==> src/rtl/dmem_arbiter.sv <==
// dmem_arbiter: shares the core's single data-memory port with one external requester.
//
// The core owns the port by default. A pending external request is granted when the core
// is idle, or after it has lost MAX_WAIT contested cycles. A granted access holds the port
// for one cycle (EXT_ACCESS), and the core sees cpu_stall during that cycle if it was
// accessing memory. An ext_ack pulse follows in the next cycle (EXT_ACK).
//
// Ports:
//   clock, reset              rising-edge clock, synchronous active-high reset
//   cpu_daddr/dread/dwrite/   core data-port request
//   cpu_dwdata
//   cpu_ddata, cpu_stall      read data to the core, core-not-serviced flag
//   ext_req/we/addr/wdata     external request, level, held until ext_ack
//   ext_ack, ext_rdata        one-cycle completion pulse, registered read data
//   mem_addr/read/write/      data memory port; mem_rdata is a combinational read
//   wdata, mem_rdata
module dmem_arbiter #(
  parameter int unsigned MAX_WAIT = 4
) (
  input  logic        clock,
  input  logic        reset,
  input  logic [15:0] cpu_daddr,
  input  logic        cpu_dread,
  input  logic        cpu_dwrite,
  input  logic [15:0] cpu_dwdata,
  output logic [15:0] cpu_ddata,
  output logic        cpu_stall,
  input  logic        ext_req,
  input  logic        ext_we,
  input  logic [15:0] ext_addr,
  input  logic [15:0] ext_wdata,
  output logic        ext_ack,
  output logic [15:0] ext_rdata,
  output logic [15:0] mem_addr,
  output logic        mem_read,
  output logic        mem_write,
  output logic [15:0] mem_wdata,
  input  logic [15:0] mem_rdata
);

  localparam logic [3:0] MaxWait = 4'(MAX_WAIT);

  typedef enum logic [1:0] {
    StCpuOwn,
    StExtAccess,
    StExtAck
  } state_e;

  state_e      state_q, state_d;
  logic [3:0]  wait_cnt_q, wait_cnt_d;
  logic [15:0] ext_addr_q, ext_addr_d;
  logic [15:0] ext_wdata_q, ext_wdata_d;
  logic        ext_we_q, ext_we_d;
  logic [15:0] ext_rdata_q, ext_rdata_d;

  logic cpu_req;
  assign cpu_req = cpu_dread | cpu_dwrite;

  // State register
  always_ff @(posedge clock) begin
    if (reset) begin
      state_q     <= StCpuOwn;
      wait_cnt_q  <= '0;
      ext_addr_q  <= '0;
      ext_wdata_q <= '0;
      ext_we_q    <= 1'b0;
      ext_rdata_q <= '0;
    end else begin
      state_q     <= state_d;
      wait_cnt_q  <= wait_cnt_d;
      ext_addr_q  <= ext_addr_d;
      ext_wdata_q <= ext_wdata_d;
      ext_we_q    <= ext_we_d;
      ext_rdata_q <= ext_rdata_d;
    end
  end

  // Next-state logic
  always_comb begin
    state_d     = state_q;
    wait_cnt_d  = wait_cnt_q;
    ext_addr_d  = ext_addr_q;
    ext_wdata_d = ext_wdata_q;
    ext_we_d    = ext_we_q;
    ext_rdata_d = ext_rdata_q;
    case (state_q)
      StCpuOwn: begin
        if (ext_req && (!cpu_req || wait_cnt_q == MaxWait)) begin
          // Grant edge: the access is frozen here, later ext_* changes are ignored.
          state_d     = StExtAccess;
          wait_cnt_d  = '0;
          ext_addr_d  = ext_addr;
          ext_wdata_d = ext_wdata;
          ext_we_d    = ext_we;
        end else if (ext_req) begin
          wait_cnt_d = wait_cnt_q + 4'd1;
        end else begin
          // A request dropped before its grant is cancelled.
          wait_cnt_d = '0;
        end
      end
      StExtAccess: begin
        state_d = StExtAck;
        if (!ext_we_q) begin
          ext_rdata_d = mem_rdata;
        end
      end
      StExtAck: begin
        state_d = StCpuOwn;
      end
      default: begin
        state_d = StCpuOwn;
      end
    endcase
  end

  // Outputs
  always_comb begin
    mem_addr  = cpu_daddr;
    mem_wdata = cpu_dwdata;
    mem_write = cpu_dwrite;
    mem_read  = cpu_dread & ~cpu_dwrite;  // read+write from the core counts as a write
    cpu_stall = 1'b0;
    if (state_q == StExtAccess) begin
      mem_addr  = ext_addr_q;
      mem_wdata = ext_wdata_q;
      mem_write = ext_we_q;
      mem_read  = ~ext_we_q;
      cpu_stall = cpu_req;
    end
    // Reset kills any in-flight memory access, including an external write.
    if (reset) begin
      mem_write = 1'b0;
      mem_read  = 1'b0;
      cpu_stall = 1'b0;
    end
  end

  assign ext_ack   = (state_q == StExtAck);
  assign ext_rdata = ext_rdata_q;
  assign cpu_ddata = mem_rdata;

endmodule

==> config.mk <==
export PLATFORM = ihp-sg13g2
export DESIGN_NAME = dmem_arbiter
export DESIGN_NICKNAME = d
export VERILOG_FILES = /design/src/rtl/dmem_arbiter.sv
export SDC_FILE = /design/constraint.sdc
export NUM_CORES = 1
export LEC_CHECK = 0
export ABC_CLOCK_PERIOD_IN_PS = 1220
export BUFFER_PORTS_ARGS = -buffer_cell sg13g2_buf_4
export CAP_MARGIN = 10
export CORE_ASPECT_RATIO = 0.75
export CORE_MARGIN = 24
export CORE_UTILIZATION = 50
export CTS_BUF_LIST = sg13g2_buf_8
export CTS_CLUSTER_DIAMETER = 80
export DETAILED_ROUTE_END_ITERATION = 12
export HOLD_SLACK_MARGIN = 0.05
export PLACE_DENSITY_LB_ADDON = 0.1
export SLEW_MARGIN = 25
export SYNTH_ARGS = -nofsm -noshare
export SYNTH_HDL_FRONTEND = slang
export SYNTH_SLANG_ARGS = --single-unit
==> constraint.sdc <==
create_clock -name clock -period 1.22 [get_ports clock]
set_input_delay 0.244 -clock clock [delete_from_list [all_inputs] [get_ports clock]]
set_output_delay 0.244 -clock clock [all_outputs]
set_load 0.02 [all_outputs]
Word-level counts from Yosys, hierarchy flattened
Index checks and enable logic that the tools add are counted.

Bits of input ports: 86. Output and inout port bits: 68. Register bits: 55. Logic and storage cells: 33.

Reductions and logical operators: 6. Multiplexer cells: 12. Add/subtract/negate cells: 1. Bitwise logic cells: 4. Equality and inequality tests: 4.

Operator list (count): $mux W16 (2); $mux W4 (2); $mux W1 (6); $add A4 B1 Y4 const B (1); $eq A4 B3 Y1 const B (1); $pmux W2 S2 (1); $reduce_and A2 Y1 (2); $eq A2 B1 Y1 const B (1); $eq A2 B2 Y1 const B (1); $logic_not A2 Y1 (1); $mux W2 (1); $ne A2 B2 Y1 const B (1); $not A1 Y1 (2); $and A1 B1 Y1 (1); $logic_and A1 B1 Y1 (1); $logic_not A1 Y1 (1); $logic_or A1 B1 Y1 (1); $or A1 B1 Y1 (1).

Depth between registers and ports, before layout
Gate-level depths: netlist of the first run.

Depth in word-level cells: 6. Gate-level depth with buffers: 7. Gate-level depth less buffers: 4.

Worst setup path after synthesis of the first run
No wires, ideal clock.

Path type: register -> output. Start: reg state_q[1]. End: out mem_read. Arrival: 0.850 ns. Cell stages (with the launch flop): 7. Required time: 0.976 ns. Path slack: 0.126 ns. Path buffers: 3. Path through: dfrbpq_1 > nand2b_1 > buf_2 > or2_1 > buf_2 > buf_2 > a21oi_1.

Cells in the longest elaborated chain, start to end: 3.

RTL lines: from (decl) (line 49) `state_e state_q, state_d;`; from (signal assigned) (line 62) `state_q <= StCpuOwn;`; from (signal assigned) (line 69) `state_q <= state_d;`; $eq A2 B1 Y1 (line 124) `if (state_q == StExtAccess) begin`; $mux W1 (line 124); $mux W1 (line 132) `if (reset) begin`; to (decl) (line 35) `output logic mem_read,`.

No other way between the ends.

Worst setup path after layout of the first run
Same ends and word-level chain as after synthesis.

==> results of run 1 <==
[cell type report]
type / instances / area (um2)
clock inverters: 1 / 5.443
inverters: 2 / 10.89
clock buffers: 9 / 212.3
fillers: 404 / 1967
flip-flops and latches: 55 / 2698
tie cells: 55 / 399.2
repair buffers: 195 / 2745
multi-input cells: 215 / 2520
[kinds of logic (layout without fill, tap and decap cells)]
family	after synthesis	count (layout)	synth area share
flops	55	55	0.4869
other cells	1	55	0.001312
buf+inv	38	207	0.05902
simple gates	123	123	0.1918
compound gates	26	26	0.04457
mux	66	66	0.2164
[sequential cells by signal (all words and copies together), names as in the netlist]
| signal | count |
|---|---|
| ext_addr_q | 16 |
| ext_we_q | 1 |
| wait_cnt_q | 4 |
| state_q | 2 |
| ext_rdata | 16 |
| ext_wdata_q | 16 |
[metal layers]
layer | routed length [um] | global-route usage
Metal4 | 184 | 0
Metal5 | 0 | 0
Metal3 | 5745 | 0.1217
Metal2 | 8048 | 0.2058
[cell usage after synthesis]
cell and number:
tiehi 1, or4_1 1, nand3b_1 2, o21ai_1 3, and2_1 1, and3_1 1, nor2_2 1, nor2_1 6
buf_1 30, buf_8 3, or2_1 3, a21oi_2 1, nand2_1 35, mux2_1 66, nand4_1 1, a22oi_1 3
inv_1 2, a21oi_1 19, nor2b_1 71, buf_2 3, dfrbpq_1 55, nand2b_1 1
[worst min-delay path, stage by stage]
cell	delay [ns]
buf_4	0.06
nand2_1	0.03
a21oi_1	0.05
[worst paths after layout]
kind,endpoint,depth (start not counted)
max reg2reg,ext_rdata[6]$_SDFFE_PP0P_,8
max,mem_read,5
min,ext_rdata[9]$_SDFFE_PP0P_,3
min reg2reg,ext_rdata[12]$_SDFFE_PP0P_,2
[through the flow]
step	util	hold slack [ns]	area [um2]
2_1_floorplan	-	0.3064	5926
3_3_place_gp	0.7750	0.2876	8183
3_5_place_dp	0.7750	0.2929	8183
4_1_cts	0.8101	0.2317	8553
5_1_grt	0.8137	0.2319	8591
6_report	0.8137	0.2437	8591
[power by group through the flow]
stage | combinational [mW] | clock (mW) | sequential (mW)
global placement | 0.591 | 0 | 2.55
global route | 0.670 | 1.05 | 2.53
finish | 0.627 | 0.960 | 2.52
floorplan | 0.281 | 0 | 2.55
detailed placement | 0.603 | 0 | 2.55
CTS | 0.623 | 0.981 | 2.52
[what timing repair did]
item / in CTS / in global routing
cloned: 0 / 0
resized for setup: 17 / 2
pin swaps: 0 / 1
endpoints found under the setup margin: 29 / 74
setup buffers: 6 / 2
==> impl_metrics.ini, run 1 <==
[global_routing]
grt_pass1_vias = 2883
grt.total_usage = 0.07960
grt_pass1_wl_mm = 20.73
antenna_found_initial = 0
gr-total-overflow = 0
grt_max_degree = 9

[clock_tree]
clockRootBuffer = buf_8
cts-hold-fix-buffers = 0
cts_tree = built
cts_num_sinks = 55
ctsLongestPathBuffers = 2
cts_buffers = 9
clkLatencyLatePin_ns = 0.17
cts.clk_slew.worst_paths_ns = 0.03
htree_levels = 3

[worst_setup_path]
critPathMaxFanout = 8
critPathBufInv = 2
crit_arrival_ns = 0.93
crit_chain = nand2b_2, buf_8, or2_1, a21oi_2, buf_8
slowest_delay_ns = 0.18
critPathLaunchType = flop
endpoint_kind = output pin
cp.required_ns = 0.98
r2r_slack_ns = 0.09
r2r_start = state_q[1]$_SDFFE_PP0P_
timing.critical_path.mode_cell = buf_8
slowest_stage = dfrbpq_2
cp-startpoint = state_q[1]$_SDFFE_PP0P_
worstSetupPathType = reg2out
crit_family = simple AND/OR/NAND/NOR gates

[sta]
final-hold-violation-count = 0
skew_ns = 0.003240
period_share = 0.9636
slew_violations = 0
fin_crit_ns = 1.176
drv_fanout = 0
max-slew-margin-rel = 0.9116
fin_setup_tns_ns = 0
setup_violations = 0
setup_slack_ns = 0.04440
fmax_mhz = 850.6
tightest_slew_ns = 0.2216
rsz0062_at_grt = yes

[detailed_routing]
postRouteAntennaNets = 0
avgRoutedWirePerCell_um = 26.28
drtIter0Drc = 127
dr.pass1.iters = 4
viasPerCell = 4.930
vias = 2623
drc = 0
wl_mm = 13.98

[final_layout]
layout.nets = 619
final_cell_mix = buf_4 (150), nor2b_1 (70), mux2_1 (66)
final_common_cell = buf_4
fin_cells = 532
diodes = 0
area_growth_pct = 55.25
drive_above_1_share = 0.3515

[place]
io_buffers = 153
dp_worst_setup_slack_ns = 0.008647
placed_cells = 514
dpl.hpwl_mm = 11.93
place_congestion = 0.5631

[power_and_ir_drop]
irDropWorstVdd_v = 0.005367
power.share.clock = 0.233
comb_power_share = 0.153
power-per-cell-area_mw_per_mm2 = 478.5
swShare = 0.1646
p_leak_nw = 207.4
power_mw = 4.111
internal_power_mw = 3.434
p_seq_frac = 0.614
p_switching_mw = 0.6766

[floorplanning]
core_mm2 = 0.01056
design.die.area_mm2 = 0.02358
rows = 23
die_w_um = 169.5
initial_core_util = 0.5241
die_h_um = 139.1
ioPinCount = 154
n_tap_cell = 0

[yosys]
yosysTopAreaCellShare = 0.4869
syn_inst = 309
synth_area_per_cell_um2 = 17.91
ys_warn_count = 1
synthTopCellsByArea = dfrbpq_1 (49%), mux2_1 (22%), nor2b_1 (12%)
seq_area_frac_synth = 0.4869
yosysTopAreaCell = dfrbpq_1
ys_types = 22
ys_ff_latch = 55
syn_area_mm2 = 0.005534

[flow_run]
cap_violations = 0

[hold_path]
hold_path_startpoint = mem_rdata[9]
min_path_type = in2reg

[status]
status = finished, final reports clean
Note: power is estimated with default switching activity, not from simulation.
==> inputs of run 2 (changes only) <==
--- a/config.mk
+++ b/config.mk
@@ -16,6 +16,7 @@
 export DETAILED_ROUTE_END_ITERATION = 12
 export HOLD_SLACK_MARGIN = 0.05
 export PLACE_DENSITY_LB_ADDON = 0.1
+export SETUP_SLACK_MARGIN = 0.5
 export SLEW_MARGIN = 25
 export SYNTH_ARGS = -nofsm -noshare
 export SYNTH_HDL_FRONTEND = slang
==> impl_metrics.ini, run 2 (synthesized netlist as in run 1, its figures left out) <==
[clock_tree]
htree_levels = 3
cts_num_sinks = 55
clockRootBuffer = buf_8
clkLatencyLatePin_ns = 0.18
cts-hold-fix-buffers = 0
cts_tree = built
cts.clk_slew.worst_paths_ns = 0.04
ctsLongestPathBuffers = 2
cts_buffers = 9

[detailed_routing]
drc = 0
avgRoutedWirePerCell_um = 35.03
wl_mm = 19.58
drtIter0Drc = 270
dr_wl_metal4_mm = 1.626
dr.pass1.iters = 4
wl_metal3_mm = 7.358
postRouteAntennaNets = 0
vias = 3219
wl_metal2_mm = 10.60
viasPerCell = 5.758

[worst_setup_path]
worstSetupPathType = reg2out
slowest_stage = dfrbpq_2
timing.critical_path.mode_cell = buf_8
critPathLaunchType = flop
slowest_delay_ns = 0.19
crit_family = simple AND/OR/NAND/NOR gates
critPathMaxFanout = 5
crit_chain = nand2b_2, buf_8, buf_8, nor2_2, and2_2, buf_8
crit_arrival_ns = 1.05
cp.required_ns = 0.98
endpoint_kind = output pin
critPathBufInv = 3

[sta]
max-slew-margin-rel = 0.8680
setup_violations = 35
period_share = 1.060
rsz0062_at_grt = yes
whs_ns = 0.2384
slew_violations = 0
final-hold-violation-count = 0
drv_fanout = 0
tightest_slew_ns = 0.3311
fin_setup_tns_ns = -0.8688
skew_ns = 0.004805
fmax_mhz = 773.1
fin_crit_ns = 1.293
setup_slack_ns = -0.07349

[floorplanning]
n_tap_cell = 0
design.die.area_mm2 = 0.02358
die_w_um = 169.5
core_mm2 = 0.01056
ioPinCount = 154
die_h_um = 139.1
initial_core_util = 0.5241
rows = 23

[place]
dpl.hpwl_mm = 11.97
io_buffers = 153
dp_worst_setup_slack_ns = 0.04585
place_congestion = 0.5897

[global_routing]
grt_pass1_vias = 3131
gr-total-overflow = 0
grt_max_degree = 9
grt_pass1_wl_mm = 24.84
grt.total_usage = 0.09603
antenna_found_initial = 0

[final_layout]
area_growth_pct = 74.89
finish.utilization = 0.9167
diodes = 0
final_common_cell = buf_4
layout.nets = 640
drive_above_1_share = 0.5313
final_cell_mix = buf_4 (107), buf_8 (74), nor2b_1 (69)

[power_and_ir_drop]
power-per-cell-area_mw_per_mm2 = 450.3
irDropWorstVdd_v = 0.01467
p_leak_nw = 187.6

[status]
status = finished, violations left
violations = negative setup slack

[flow_run]
cap_violations = 0

[hold_path]
min_path_type = in2reg
run 2: changes by cell type in the layout (fill, tap and decap cells not counted), moves of 6 or more:
| cell | previous run | this run |
|---|---|---|
| a21oi_1 | 18 | 2 |
| dfrbpq_2 | 2 | 19 |
| buf_1 | 24 | 38 |
| dfrbpq_1 | 53 | 36 |
| inv_1 | 3 | 9 |
| buf_8 | 23 | 74 |
| nand2_2 | 0 | 32 |
| nand2_1 | 35 | 3 |
| a21oi_2 | 2 | 18 |
| mux2_1 | 66 | 34 |
| buf_4 | 150 | 107 |
| mux2_2 | 0 | 32 |
run 2: stage by stage:
stage / instance area (um2) / power, mW / std cells
5_1_grt: 9678 / 4.479 / 559
6_report: 9678 / 4.358 / 559
3_5_place_dp: 8323 / 3.172 / 514
4_1_cts: 9448 / 4.283 / 541
2_1_floorplan: 6247 / 2.865 / 363
3_3_place_gp: 8323 / 3.157 / 514
run 2: worst reg2reg max path: cells and delay by family, from the launching register on:
family	cells	stage delay, ns
AND/OR/NAND/NOR	1	0.21
flip-flops	1	0.25
buffers and inverters	3	0.29
AO/OA/AOI/OAI	1	0.10
multiplexers	1	0.20
run 2: path summary, 6_finish.rpt:
check                             start                         end  slack [ns]  depth (start not counted)
max             state_q[1]$_SDFFE_PP0P_                   cpu_stall       -0.07                          6
min                        mem_rdata[4]   ext_rdata[4]$_SDFFE_PP0P_        0.24                          3
max reg2reg  wait_cnt_q[2]$_SDFFE_PP0P_  ext_addr_q[9]$_SDFFE_PP0P_        0.05                          6
min reg2reg   ext_rdata[1]$_SDFFE_PP0P_   ext_rdata[1]$_SDFFE_PP0P_        0.32                          2
run 2: layout make-up:
class                           count  area [um2]
Clock inverter                      7       38.10
Clock buffer                        9       212.3
Fill cell                         239       880.0
Timing Repair Buffer              216        3489
Inverter                            2       10.89
Tie cell                           55       399.2
Sequential cell                    55        2729
Multi-Input combinational cell    215        2800
run 2: report_power, final:
part / internal, mW / switching, mW
sequential: 2.51 / 0.0238
combinational: 0.480 / 0.309
clock: 0.562 / 0.474
run 2: what timing repair did:
item                       in CTS  in global routing
pin swaps                      22                 18
setup buffers                  11                 18
resized for setup             120                 15
setup endpoints to repair     104                107
run 2: routing by layer:
layer   share of wire  vias to the layer above  global-route usage
Metal3           0.38                      181              0.1342
Metal4          0.083                        0           0.0009491
Metal1              -                     1495                   -
Metal5              0                        -                   0
Metal2           0.54                     1543              0.2635
==> inputs of run 3 (changes only) <==
--- a/config.mk
+++ b/config.mk
@@ -8,7 +8,6 @@
 export ABC_CLOCK_PERIOD_IN_PS = 1220
 export BUFFER_PORTS_ARGS = -buffer_cell sg13g2_buf_4
 export CAP_MARGIN = 10
-export CORE_ASPECT_RATIO = 0.75
 export CORE_MARGIN = 24
 export CORE_UTILIZATION = 50
 export CTS_BUF_LIST = sg13g2_buf_8
==> impl_metrics.ini, run 3 (synthesized netlist as in run 1, its figures left out) <==
[sta]
period_share = 0.9978
skew_ns = 0.002255
setup_violations = 0
tightest_slew_ns = 0.2636
fin_crit_ns = 1.217
setup_slack_ns = 0.002670
rsz0062_at_grt = yes
drv_fanout = 0
max-slew-margin-rel = 0.8949
whs_ns = 0.2400
fmax_mhz = 821.5
final-hold-violation-count = 0
slew_violations = 0

[power_and_ir_drop]
p_leak_nw = 191.4
power-per-cell-area_mw_per_mm2 = 446.9
power_mw = 4.321
irDropWorstVdd_v = 0.004269

[detailed_routing]
viasPerCell = 5.119
dr.pass1.iters = 4
postRouteAntennaNets = 0
drc = 0
dr_wl_metal4_um = 351
vias = 2836
wl_mm = 16.64
drtIter0Drc = 192
wl_metal3_mm = 6.659
wl_metal2_mm = 9.630
avgRoutedWirePerCell_um = 30.04

[worst_setup_path]
worstSetupPathType = reg2out
cp.required_ns = 0.98
timing.critical_path.mode_cell = buf_8
slowest_stage = dfrbpq_2
endpoint_kind = output pin
crit_chain = nand2b_2, buf_8, mux2_1, nor2b_2, buf_8
crit_family = simple AND/OR/NAND/NOR gates
critPathLaunchType = flop
critPathBufInv = 2
crit_arrival_ns = 0.97
slowest_delay_ns = 0.18
critPathMaxFanout = 8

[floorplanning]
n_tap_cell = 0
core_mm2 = 0.01073
initial_core_util = 0.5158
ioPinCount = 154
rows = 27
design.die.area_mm2 = 0.02347
die_h_um = 153.2
die_w_um = 153.2

[final_layout]
diodes = 0
fill_cells = 294
final_cell_mix = buf_4 (104), nor2b_1 (70), buf_8 (70)
final_common_cell = buf_4
area_growth_pct = 74.69
fin_cells = 554
layout.area.seq_mm2 = 0.002731
multiInputGateArea_mm2 = 0.002791
layout.nets = 635
drive_above_1_share = 0.5307

[clock_tree]
cts_tree = built
clkLatencyLatePin_ns = 0.18
clockRootBuffer = buf_8
cts_buffers = 9
htree_levels = 3
cts.clk_slew.worst_paths_ns = 0.03
cts-hold-fix-buffers = 0
cts_num_sinks = 55
ctsLongestPathBuffers = 2

[status]
status = finished, final reports clean

[flow_run]
cap_violations = 0

[global_routing]
grt.total_usage = 0.09023
use_metal4 = 0
gr-total-overflow = 0
grt_pass1_wl_mm = 23.08
grt_max_degree = 9
globalRoutemetal2Util = 0.2456
grt_pass1_vias = 2947
busiest_layer = Metal2
antenna_found_initial = 0
grt_use_metal3 = 0.1290

[hold_path]
min_path_type = in2reg

[place]
place_congestion = 0.5663
dp_worst_setup_slack_ns = 0.01529
io_buffers = 153
placed_cells = 511
dpl.hpwl_mm = 11.63
-- run 3: cell types whose count changed in the layout (fill, tap and decap cells not counted), moves of 2 or more --
cell    change
buf_1       -3
buf_2       +2
buf_16      +3
buf_4       -3
buf_8       -4
-- run 3: worst paths after layout --
check,slack (ns),to,startpoint,cells after the start
setup reg to reg,0.02,ext_addr_q[8]$_SDFFE_PP0P_,state_q[1]$_SDFFE_PP0P_,7
hold / removal,0.24,ext_rdata[12]$_SDFFE_PP0P_,mem_rdata[12],3
hold reg to reg,0.31,ext_rdata[2]$_SDFFE_PP0P_,ext_rdata[2]$_SDFFE_PP0P_,2
setup / recovery,0.003,mem_write,state_q[1]$_SDFFE_PP0P_,5
-- run 3: per-layer routing --
layer	vias up	share of wire
Metal1	1482	-
Metal2	1296	0.58
Metal3	58	0.40
Metal4	0	0.021
Metal5	-	0
-- run 3: area by class of cell --
cell class / count / share of cell area
flip-flops and latches: 55 / 0.2825
tie cells: 55 / 0.04129
inverters: 2 / 0.001314
multi-input cells: 215 / 0.2887
repair buffers: 211 / 0.3604
clock inverters: 7 / 0.003941
clock buffers: 9 / 0.02196
-- run 3: per-stage QoR --
stage / setup TNS, ns / utilization / cell area, um2
final: 0 / 0.9011 / 9667
after global routing: -0.8315 / 0.9011 / 9667
after CTS: -0.1855 / 0.8767 / 9406
after detailed placement: 0 / 0.7680 / 8239
after global placement: 0 / 0.7680 / 8239
after floorplan: 0 / - / 6247
-- run 3: worst register-to-register path: cells and delay by family (launching register included) --
family                 cells  stage delay, ns
AO/OA/AOI/OAI              1            0.11
buffers and inverters      3            0.34
flip-flops                 1            0.18
multiplexers               1            0.17
AND/OR/NAND/NOR            2            0.28
-- run 3: power breakdown --
group          total, mW  switching, mW  internal, mW
logic              0.764          0.285         0.479
registers           2.53         0.0224          2.51
clock network       1.02          0.462         0.561
total               4.32          0.770          3.55
-- run 3: timing repair --
item                                   in CTS  in global routing
setup buffers                              13                 14
setup endpoints to repair                 106                107
endpoints found under the hold margin       0                  0
gates resized for setup                   113                 28
pin swaps                                   5                 35
